==> config.mk <==
export PLATFORM = asap7
export DESIGN_NAME = demux_8_reg_flat
export DESIGN_NICKNAME = d
export VERILOG_FILES = /design/src/rtl/demux_8_reg_if.sv /design/src/rtl/demux_8_reg.sv /design/src/flat_wrapper.sv
export SDC_FILE = /design/constraint.sdc
export NUM_CORES = 1
export LEC_CHECK = 0
export BUFFER_PORTS_ARGS = -buffer_cell BUFx2_ASAP7_75t_R
export CORE_UTILIZATION = 30
export CORNER = BC
export DETAILED_ROUTE_END_ITERATION = 7
export PLACE_DENSITY_LB_ADDON = 0.05
export SYNTH_ARGS = -nofsm -noshare
export SYNTH_HDL_FRONTEND = slang
export SYNTH_SLANG_ARGS = --single-unit
==> constraint.sdc <==
# times in ps, capacitances in fF
create_clock -name clk -period 345 [get_ports clk]
set_clock_uncertainty 10 [all_clocks]
set_input_delay 34.5 -clock clk [delete_from_list [all_inputs] [get_ports clk]]
set_output_delay 34.5 -clock clk [all_outputs]
set_load 2 [all_outputs]
==> src/rtl/demux_8_reg_if.sv <==
// -----------------------------------------------------------------------------
// demux_8_reg_if
//   Bus bundle for the registered 1-to-8 demultiplexer.
//
//   Producer side (master drives, slave receives):
//     E     [INPUT_BITS-1:0] data word to distribute
//     S     [2:0]            manual channel select (used when auto = 0)
//     load                   write strobe
//     auto                   1: target = internal pointer, 0: target = S
//     clr                    synchronous clear of valid flags and pointer
//
//   Consumer side (slave drives, master receives):
//     F0..F7 [INPUT_BITS-1:0] holding registers for channels 0..7
//     V     [7:0]             per-channel valid flags (bit i <-> Fi)
//     ptr   [2:0]             auto-mode pointer
//     full                    all eight channels valid
//     done                    one-cycle pulse after the channel set completes
// -----------------------------------------------------------------------------
interface demux_8_reg_if #(
    parameter int INPUT_BITS = 2
);
    logic [INPUT_BITS-1:0] E;
    logic [2:0]            S;
    logic                  load;
    logic                  auto;
    logic                  clr;

    logic [INPUT_BITS-1:0] F0;
    logic [INPUT_BITS-1:0] F1;
    logic [INPUT_BITS-1:0] F2;
    logic [INPUT_BITS-1:0] F3;
    logic [INPUT_BITS-1:0] F4;
    logic [INPUT_BITS-1:0] F5;
    logic [INPUT_BITS-1:0] F6;
    logic [INPUT_BITS-1:0] F7;
    logic [7:0]            V;
    logic [2:0]            ptr;
    logic                  full;
    logic                  done;

    // Producer / environment view.
    modport master (
        output E, S, load, auto, clr,
        input  F0, F1, F2, F3, F4, F5, F6, F7, V, ptr, full, done
    );

    // Demultiplexer view.
    modport slave (
        input  E, S, load, auto, clr,
        output F0, F1, F2, F3, F4, F5, F6, F7, V, ptr, full, done
    );
endinterface : demux_8_reg_if

==> src/rtl/demux_8_reg.sv <==
// -----------------------------------------------------------------------------
// demux_8_reg
//   Registered 1-to-8 demultiplexer. An input word is written into one of
//   eight holding registers, addressed either by the explicit select S or by an
//   internal auto-incrementing pointer. Per-channel valid flags track which
//   channels hold fresh data; once all eight are valid the block locks out
//   further writes until clr, and pulses done for one cycle.
//
//   Ports:
//     clk   rising-edge system clock
//     rst   asynchronous, active-high reset
//     bus   demux_8_reg_if.slave (E, S, load, auto, clr in;
//                                 F0..F7, V, ptr, full, done out)
//
//   Timing: written data appears on Fi the cycle after the accepting edge.
// -----------------------------------------------------------------------------
module demux_8_reg #(
    parameter int INPUT_BITS = 2
) (
    input  logic              clk,
    input  logic              rst,
    demux_8_reg_if.slave      bus
);

    // -------------------------------------------------------------------------
    // Types and state
    // -------------------------------------------------------------------------
    typedef enum logic [1:0] {
        ST_EMPTY   = 2'd0,   // V == 0
        ST_FILLING = 2'd1,   // some, not all, channels valid
        ST_FULL    = 2'd2    // V == 8'hFF, writes locked out until clr
    } state_e;

    typedef logic [INPUT_BITS-1:0] word_t;

    localparam logic [7:0] ALL_VALID = 8'hFF;

    state_e     state_q, state_d;
    word_t      f_q [8];
    logic [7:0] v_q, v_d;
    logic [2:0] ptr_q, ptr_d;
    logic       done_q, done_d;

    logic [2:0] target;     // channel addressed by the current cycle
    logic       accept;     // a write is taken on the coming edge
    logic [7:0] wr_sel;     // one-hot write enable for the holding registers

    // In auto mode the pointer addresses the channel and S is don't-care.
    assign target = bus.auto ? ptr_q : bus.S;

    // -------------------------------------------------------------------------
    // FSM process 1: state register
    // -------------------------------------------------------------------------
    // NOTE: clocked blocks use non-blocking (<=) so every register samples the
    // pre-edge values of its neighbours; blocking here would create ordering
    // dependent simulation races.
    always_ff @(posedge clk or posedge rst) begin
        if (rst) begin
            state_q <= ST_EMPTY;
        end else begin
            state_q <= state_d;
        end
    end

    // -------------------------------------------------------------------------
    // FSM process 2: next-state logic
    // -------------------------------------------------------------------------
    // NOTE: every combinational output gets a default at the top of the block
    // so no path leaves it unassigned; otherwise synthesis infers a latch.
    always_comb begin
        state_d = state_q;
        if (bus.clr) begin
            // clr wins over any simultaneous load, from every state.
            state_d = ST_EMPTY;
        end else begin
            unique case (state_q)
                ST_EMPTY: begin
                    // A single write sets exactly one bit, so FULL is never
                    // reachable directly from EMPTY.
                    if (accept) begin
                        state_d = ST_FILLING;
                    end
                end
                ST_FILLING: begin
                    if (accept && (v_d == ALL_VALID)) begin
                        state_d = ST_FULL;
                    end
                end
                ST_FULL: begin
                    state_d = ST_FULL;
                end
                default: begin
                    state_d = ST_EMPTY;
                end
            endcase
        end
    end

    // -------------------------------------------------------------------------
    // FSM process 3: output / datapath decode
    // -------------------------------------------------------------------------
    always_comb begin
        accept = 1'b0;
        wr_sel = 8'h00;
        v_d    = v_q;
        ptr_d  = ptr_q;
        done_d = 1'b0;

        unique case (state_q)
            ST_EMPTY,
            ST_FILLING: accept = bus.load & ~bus.clr;
            default:    accept = 1'b0;   // FULL ignores load
        endcase

        if (bus.clr) begin
            // F contents are intentionally kept; only bookkeeping is cleared.
            v_d   = 8'h00;
            ptr_d = 3'd0;
        end else if (accept) begin
            wr_sel = 8'h01 << target;
            // Overwriting an already valid channel leaves its bit at 1.
            v_d    = v_q | wr_sel;
            if (bus.auto) begin
                // 3-bit add wraps 7 -> 0 naturally.
                ptr_d = ptr_q + 3'd1;
            end
            // Only an accepted write can complete the set, and writes are
            // refused once FULL, so done cannot re-fire while held FULL.
            done_d = (v_d == ALL_VALID);
        end
    end

    // -------------------------------------------------------------------------
    // Bookkeeping registers
    // -------------------------------------------------------------------------
    always_ff @(posedge clk or posedge rst) begin
        if (rst) begin
            v_q    <= 8'h00;
            ptr_q  <= 3'd0;
            done_q <= 1'b0;
        end else begin
            v_q    <= v_d;
            ptr_q  <= ptr_d;
            done_q <= done_d;
        end
    end

    // -------------------------------------------------------------------------
    // Holding registers
    // -------------------------------------------------------------------------
    // NOTE: this small register array is reset on purpose because consumers
    // see all eight words in parallel and must read zeros after reset; larger
    // storage would normally be left unreset so it can map onto RAM.
    always_ff @(posedge clk or posedge rst) begin
        if (rst) begin
            for (int i = 0; i < 8; i++) begin
                f_q[i] <= '0;
            end
        end else begin
            for (int i = 0; i < 8; i++) begin
                if (wr_sel[i]) begin
                    f_q[i] <= bus.E;
                end
            end
        end
    end

    // -------------------------------------------------------------------------
    // Outputs
    // -------------------------------------------------------------------------
    assign bus.F0   = f_q[0];
    assign bus.F1   = f_q[1];
    assign bus.F2   = f_q[2];
    assign bus.F3   = f_q[3];
    assign bus.F4   = f_q[4];
    assign bus.F5   = f_q[5];
    assign bus.F6   = f_q[6];
    assign bus.F7   = f_q[7];
    assign bus.V    = v_q;
    assign bus.ptr  = ptr_q;
    assign bus.full = (v_q == ALL_VALID);
    assign bus.done = done_q;

endmodule : demux_8_reg

==> src/flat_wrapper.sv <==
// flat-port wrapper written by rule: the top's interface ports become plain ports
module demux_8_reg_flat 
#(
    parameter int INPUT_BITS = 2
)
  (clk, rst, bus_E, bus_S, bus_load, bus_auto, bus_clr, bus_F0, bus_F1, bus_F2, bus_F3, bus_F4, bus_F5, bus_F6, bus_F7, bus_V, bus_ptr, bus_full, bus_done);
  demux_8_reg_if #(.INPUT_BITS(INPUT_BITS)) bus_i ();
  input  logic clk;
  input  logic rst;
  input wire logic [$bits(bus_i.E)-1:0] bus_E;
  input wire logic [$bits(bus_i.S)-1:0] bus_S;
  input wire logic [$bits(bus_i.load)-1:0] bus_load;
  input wire logic [$bits(bus_i.auto)-1:0] bus_auto;
  input wire logic [$bits(bus_i.clr)-1:0] bus_clr;
  output wire logic [$bits(bus_i.F0)-1:0] bus_F0;
  output wire logic [$bits(bus_i.F1)-1:0] bus_F1;
  output wire logic [$bits(bus_i.F2)-1:0] bus_F2;
  output wire logic [$bits(bus_i.F3)-1:0] bus_F3;
  output wire logic [$bits(bus_i.F4)-1:0] bus_F4;
  output wire logic [$bits(bus_i.F5)-1:0] bus_F5;
  output wire logic [$bits(bus_i.F6)-1:0] bus_F6;
  output wire logic [$bits(bus_i.F7)-1:0] bus_F7;
  output wire logic [$bits(bus_i.V)-1:0] bus_V;
  output wire logic [$bits(bus_i.ptr)-1:0] bus_ptr;
  output wire logic [$bits(bus_i.full)-1:0] bus_full;
  output wire logic [$bits(bus_i.done)-1:0] bus_done;
  assign bus_i.E = bus_E;
  assign bus_i.S = bus_S;
  assign bus_i.load = bus_load;
  assign bus_i.auto = bus_auto;
  assign bus_i.clr = bus_clr;
  assign bus_F0 = bus_i.F0;
  assign bus_F1 = bus_i.F1;
  assign bus_F2 = bus_i.F2;
  assign bus_F3 = bus_i.F3;
  assign bus_F4 = bus_i.F4;
  assign bus_F5 = bus_i.F5;
  assign bus_F6 = bus_i.F6;
  assign bus_F7 = bus_i.F7;
  assign bus_V = bus_i.V;
  assign bus_ptr = bus_i.ptr;
  assign bus_full = bus_i.full;
  assign bus_done = bus_i.done;
  demux_8_reg #(.INPUT_BITS(INPUT_BITS)) u_core (.clk(clk), .rst(rst), .bus(bus_i));
endmodule
# Word-level counts from Yosys, hierarchy flattened
# Cells that the tools add are included.
# W data, S select, Z words.
totals:
  reg_bits: 30
  inputBits: 10
  output_inout_bits: 29
classes:
  add_sub_neg: 1
  n_eq_ne: 7
  shift: 1
  mux: 15
  bitwise_logic: 3
  reduce_logical: 7
op_table:
  columns: ["cell", "n"]
  rows:
  - ["$mux W8", 4]
  - ["$eq A8 B8 Y1 const B", 3]
  - ["$mux W3", 4]
  - ["$or A8 B8 Y8", 1]
  - ["$shl A1 B3 Y8 const A", 1]
  - ["$mux W2", 3]
  - ["$ne A3 B2 Y1 const B", 2]
  - ["$pmux W2 S3", 1]
  - ["$reduce_and A2 Y1", 2]
  - ["$reduce_bool A2 Y1", 2]
  - ["$add A3 B1 Y3 const B", 1]
  - ["$mux W1", 3]
  - ["$eq A2 B1 Y1 const B", 1]
  - ["$eq A2 B2 Y1 const B", 1]
  - ["$logic_not A2 Y1", 1]
  - ["$reduce_or A2 Y1", 1]
  - ["$and A1 B1 Y1", 1]
  - ["$logic_and A1 B1 Y1", 1]
  - ["$not A1 Y1", 1]

# Longest topological paths before layout
logic_depth:
  depth_word: 10
  ltp_mapped: 8
  mapped_depth_nobuf: 7

# Worst setup path after synthesis
# OpenSTA, ideal clock, no wires.
synth_path:
  path_type: "register to register"
  from: "reg u_core.ptr_q[1], in the netlist u_core.bus.ptr[1]"
  to: "reg u_core.state_q[1]"
  arrival_ps: 190.4
  required_ps: 319.9
  slack_ps: 129.5
  stages_incl_launch_ff: 8
  path_buffers: 0
  period_less_slack_ps: 215.5
  cell_sequence: "DFFASRHQNx1 INVx4 AND2x4 OR4x1 OA33x2 AO22x2 OA31x2 NOR3x1"
synth_via:
  elab_chain_len: 9
synth_rtl:
  columns: ["element", "line_no", "rtl"]
  rows:
  - ["start, declared", "demux_8_reg.sv:41", "logic [2:0] ptr_q, ptr_d;"]
  - ["start signal, assigned", "demux_8_reg.sv:143", "ptr_q <= ptr_d;"]
  - ["$mux W3", "demux_8_reg.sv:49", "assign target = bus.auto ? ptr_q : bus.S;"]
  - ["$shl A1 B3 Y8", "demux_8_reg.sv:120", "wr_sel = 8'h01 << target;"]
  - ["$or A8 B8 Y8", "demux_8_reg.sv:122", "v_d = v_q | wr_sel;"]
  - ["$mux W8", "demux_8_reg.sv:119", "end else if (accept) begin"]
  - ["$mux W8", "demux_8_reg.sv:115", "if (bus.clr) begin"]
  - ["$eq A8 B8 Y1", "demux_8_reg.sv:85", "if (accept && (v_d == ALL_VALID)) begin"]
  - ["$logic_and A1 B1 Y1", "demux_8_reg.sv:85", null]
  - ["$ne A3 B2 Y1 (no line)", null, null]
  - ["$reduce_and A2 Y1 (no line)", null, null]
  - ["end signal, assigned", "demux_8_reg.sv:61", "state_q <= state_d;"]
  - ["end, declared", "demux_8_reg.sv:38", "state_e state_q, state_d;"]
# Every way passes these cells.
# A chain may end at the register's enable or synchronous reset.

# Final worst setup path
# Same ends and word-level chain as after synthesis.

==> results.yml <==
run_status:
  outcome: "complete, no violations"
yosys:
  ys_seq_area_frac: 0.487
  synth-simple-area-share: 0.230
  syn_area_um2: 23.4
  synth_comb_area_leader: "simple AND/OR/NAND/NOR gates"
  ys_warn_count: 1
  synth_compound_gate_area_share: 0.174
  syn_area_per_cell_um2: 0.143
  ys_ff_latch: 30
  synthAdderAreaFrac: 0
  synth_cells: 163
  synth_cell_type_count: 31
  synth_xor_area_frac: 0.0206
sta:
  maxSlewViolCount: 0
  setup_tns_ps: 0
  max_slew.worst_pin.slew_ps: 189
  rsz0062_at_grt: "false"
  max_freq_ghz: 4.35
  maxSlewHeadroom: 0.411
  layout_worst_path_cycle_share: 0.666
  post-route-min-period_ps: 230
  setup_viol: 0
  hold_viol: 0
detailed_routing:
  wl_m2_um: 191
  viasPerCell: 5.50
  routed-wl-m4_um: 41
  drc: 0
  wl_per_cell_um: 1.59
  ant_nets: 0
  postRouteWirelength_um: 477
  first_pass_iters: 2
  drtIter0Drc: 39
  wl_m3_um: 226
  num_vias: 1650
power:
  power_per_cell_area_mw_per_mm2: 12500
  p_leak_nw: 15.0
  ir_drop_uv: 2100
placement:
  gp_congestion: 0.530
  io_buffers: 38
  hpwl_um: 369
  placedCellCount: 292
worst_setup_path:
  path_max_fanout: 5
  end_kind: "flip-flop"
  arrival_ps: 243
  r2r_cells: 7
  path_class: "flip-flop to flip-flop"
  worstPathRequired_ps: 358
  startpoint_type: "flip-flop"
floorplanning:
  die_area_um2: 117
  num_io_pins: 39
  die_h_um: 10.8
  core_um2: 75.6
  core.rowCount: 32
  start_util: 0.309
  die_w_um: 10.8
cts:
  cts_sinks: 30
  post-cts-setup-buffers: 0
  numCtsBuffers: 5
  cts_buffer_depth: 2
  ctsHoldBuffers: 0
  cts_tree: "built"
  h-tree-depth: 2
  clk_latency_ps: 37
  cts_root_buf: "BUFx2"
  cts.repair.resized: 0
  path_clk_slew_ps: 21
min_path:
  worstHoldPathCells: 2
  hp-class: "input pin to flip-flop"
finish:
  final_cells: 300
  fillers: 423
  final_nets: 245
  insertedDiodeCount: 0
  drive_gt1_frac: 0.411
  final_cell_mix: "44 x BUFx2, 31 x INVx1, 30 x DFFASRHQNx1, 30 x TIEHIx1, 18 x OA21x2"
  syn2layout_area_growth_pct: 27.6
  layout_commonest_cell: "BUFx2"
global_route:
  grt_pass1_vias: 1595
  grt_pass1_wl_um: 768
  grt_max_degree: 31
  grt_overflow: 0
  grt_use_total: 0.0540
run:
  max_cap_violations: 0
## sequential cells by signal, summed over array words and instances (netlist names)
| name | flops |
|---|---|
| u_core.bus.F3 | 2 |
| u_core.bus.F7 | 2 |
| u_core.bus.F6 | 2 |
| u_core.bus.F5 | 2 |
| u_core.bus.F2 | 2 |
| u_core.bus.done | 1 |
| u_core.bus.V | 8 |
| u_core.bus.F4 | 2 |
| u_core.bus.F1 | 2 |
| u_core.bus.F0 | 2 |
| u_core.state_q | 2 |
| u_core.bus.ptr | 3 |
## kinds of logic after synthesis
logic type | Yosys count
other | 1
buffers and inverters | 38
AO/OA/AOI/OAI | 35
XOR/XNOR | 3
flip-flops | 30
AND/OR/NAND/NOR | 56
## Yosys cell counts
| master | instances | share of area |
|---|---|---|
| AND2x2 | 7 | 0.026 |
| AND2x4 | 1 | 0.0062 |
| AND3x1 | 6 | 0.022 |
| AO21x2 | 1 | 0.0044 |
| AO22x1 | 1 | 0.0056 |
| AO22x2 | 2 | 0.012 |
| AO32x1 | 1 | 0.0050 |
| AOI21x1 | 7 | 0.035 |
| AOI22x1 | 1 | 0.0062 |
| BUFx6f | 2 | 0.012 |
| DFFASRHQNx1 | 30 | 0.49 |
| INVx1 | 31 | 0.058 |
| INVx2 | 2 | 0.0050 |
| INVx3 | 1 | 0.0031 |
| INVx4 | 1 | 0.0037 |
| INVx5 | 1 | 0.0044 |
| NAND2x1 | 17 | 0.064 |
| NAND3x2 | 1 | 0.012 |
| NOR2x1 | 3 | 0.011 |
| NOR3x1 | 2 | 0.014 |
| OA211x2 | 1 | 0.0050 |
| OA21x2 | 18 | 0.079 |
| OA22x2 | 1 | 0.0062 |
| OA31x2 | 1 | 0.0094 |
| OA33x2 | 1 | 0.0062 |
| OR2x2 | 9 | 0.034 |
| OR3x1 | 6 | 0.022 |
| OR4x1 | 3 | 0.013 |
| OR5x1 | 1 | 0.0050 |
| TIEHIx1 | 1 | 0.0019 |
| XNOR2x2 | 3 | 0.021 |
## cell type report
class	instances	area, um2	share of cell area
flip-flops and latches	30	11.4	0.381
well taps	64	1.87	0.0626
inverters	36	1.74	0.0582
tie cells	30	1.31	0.0440
multi-input cells	94	9.93	0.333
clock buffers	8	0.846	0.0283
repair buffers	38	2.77	0.0929
## path summary, 6_finish.rpt
path / startpoint / endpoint / slack [ps]
worst max-delay path: u_core.bus.ptr[1]$_DFFE_PP0P_ / u_core.state_q[1]$_DFFE_PP0P_ / 115
worst min-delay path: bus_clr / u_core.bus.V[0]$_DFF_PP0_ / 6
worst max register to register: u_core.bus.ptr[1]$_DFFE_PP0P_ / u_core.state_q[1]$_DFFE_PP0P_ / 115
worst min register to register: u_core.bus.V[6]$_DFF_PP0_ / u_core.bus.V[6]$_DFF_PP0_ / 33
max in group asynchronous: rst / u_core.bus.V[5]$_DFF_PP0_ / 261
min in group asynchronous: rst / u_core.bus.F1[0]$_DFFE_PP0P_ / 30
## critical path, stage by stage, from the launching register on
cell and delay (ps):
DFFASRHQNx1 63, INVx4 9, AND2x4 15, OR4x1 33
OA33x2 31, AO22x2 21, OA31x2 20, NOR3x1 10
## routing by layer
layer  track usage  vias to the layer above  part of all wire
M3           0.103                       71              0.47
M7               0                        -                 0
M6               0                        0                 0
M2           0.116                      924              0.40
M4          0.0298                       22             0.086
M1               -                      633                 -
M5          0.0162                        0             0.036
## power breakdown
part	leakage (nW)	switching, mW	internal, mW
clock	0.641	0.0453	0.0556
combinational	10.9	0.0540	0.0621
sequential	3.41	0.0192	0.136
total	15.0	0.119	0.253
## through the flow
step           hold slack, ps  setup WS [ps]  utilization  total power [mW]  area, um2
2_1_floorplan            29.4            129            -             0.241       24.6
3_3_place_gp             33.3            109        0.383             0.276       29.0
3_5_place_dp             33.8            109        0.383             0.275       29.0
4_1_cts                  7.19            116        0.395             0.375       29.8
5_1_grt                  6.32            111        0.395             0.385       29.8
6_report                 6.12            115        0.395             0.372       29.8
Power figures use the tool's default switching activity.
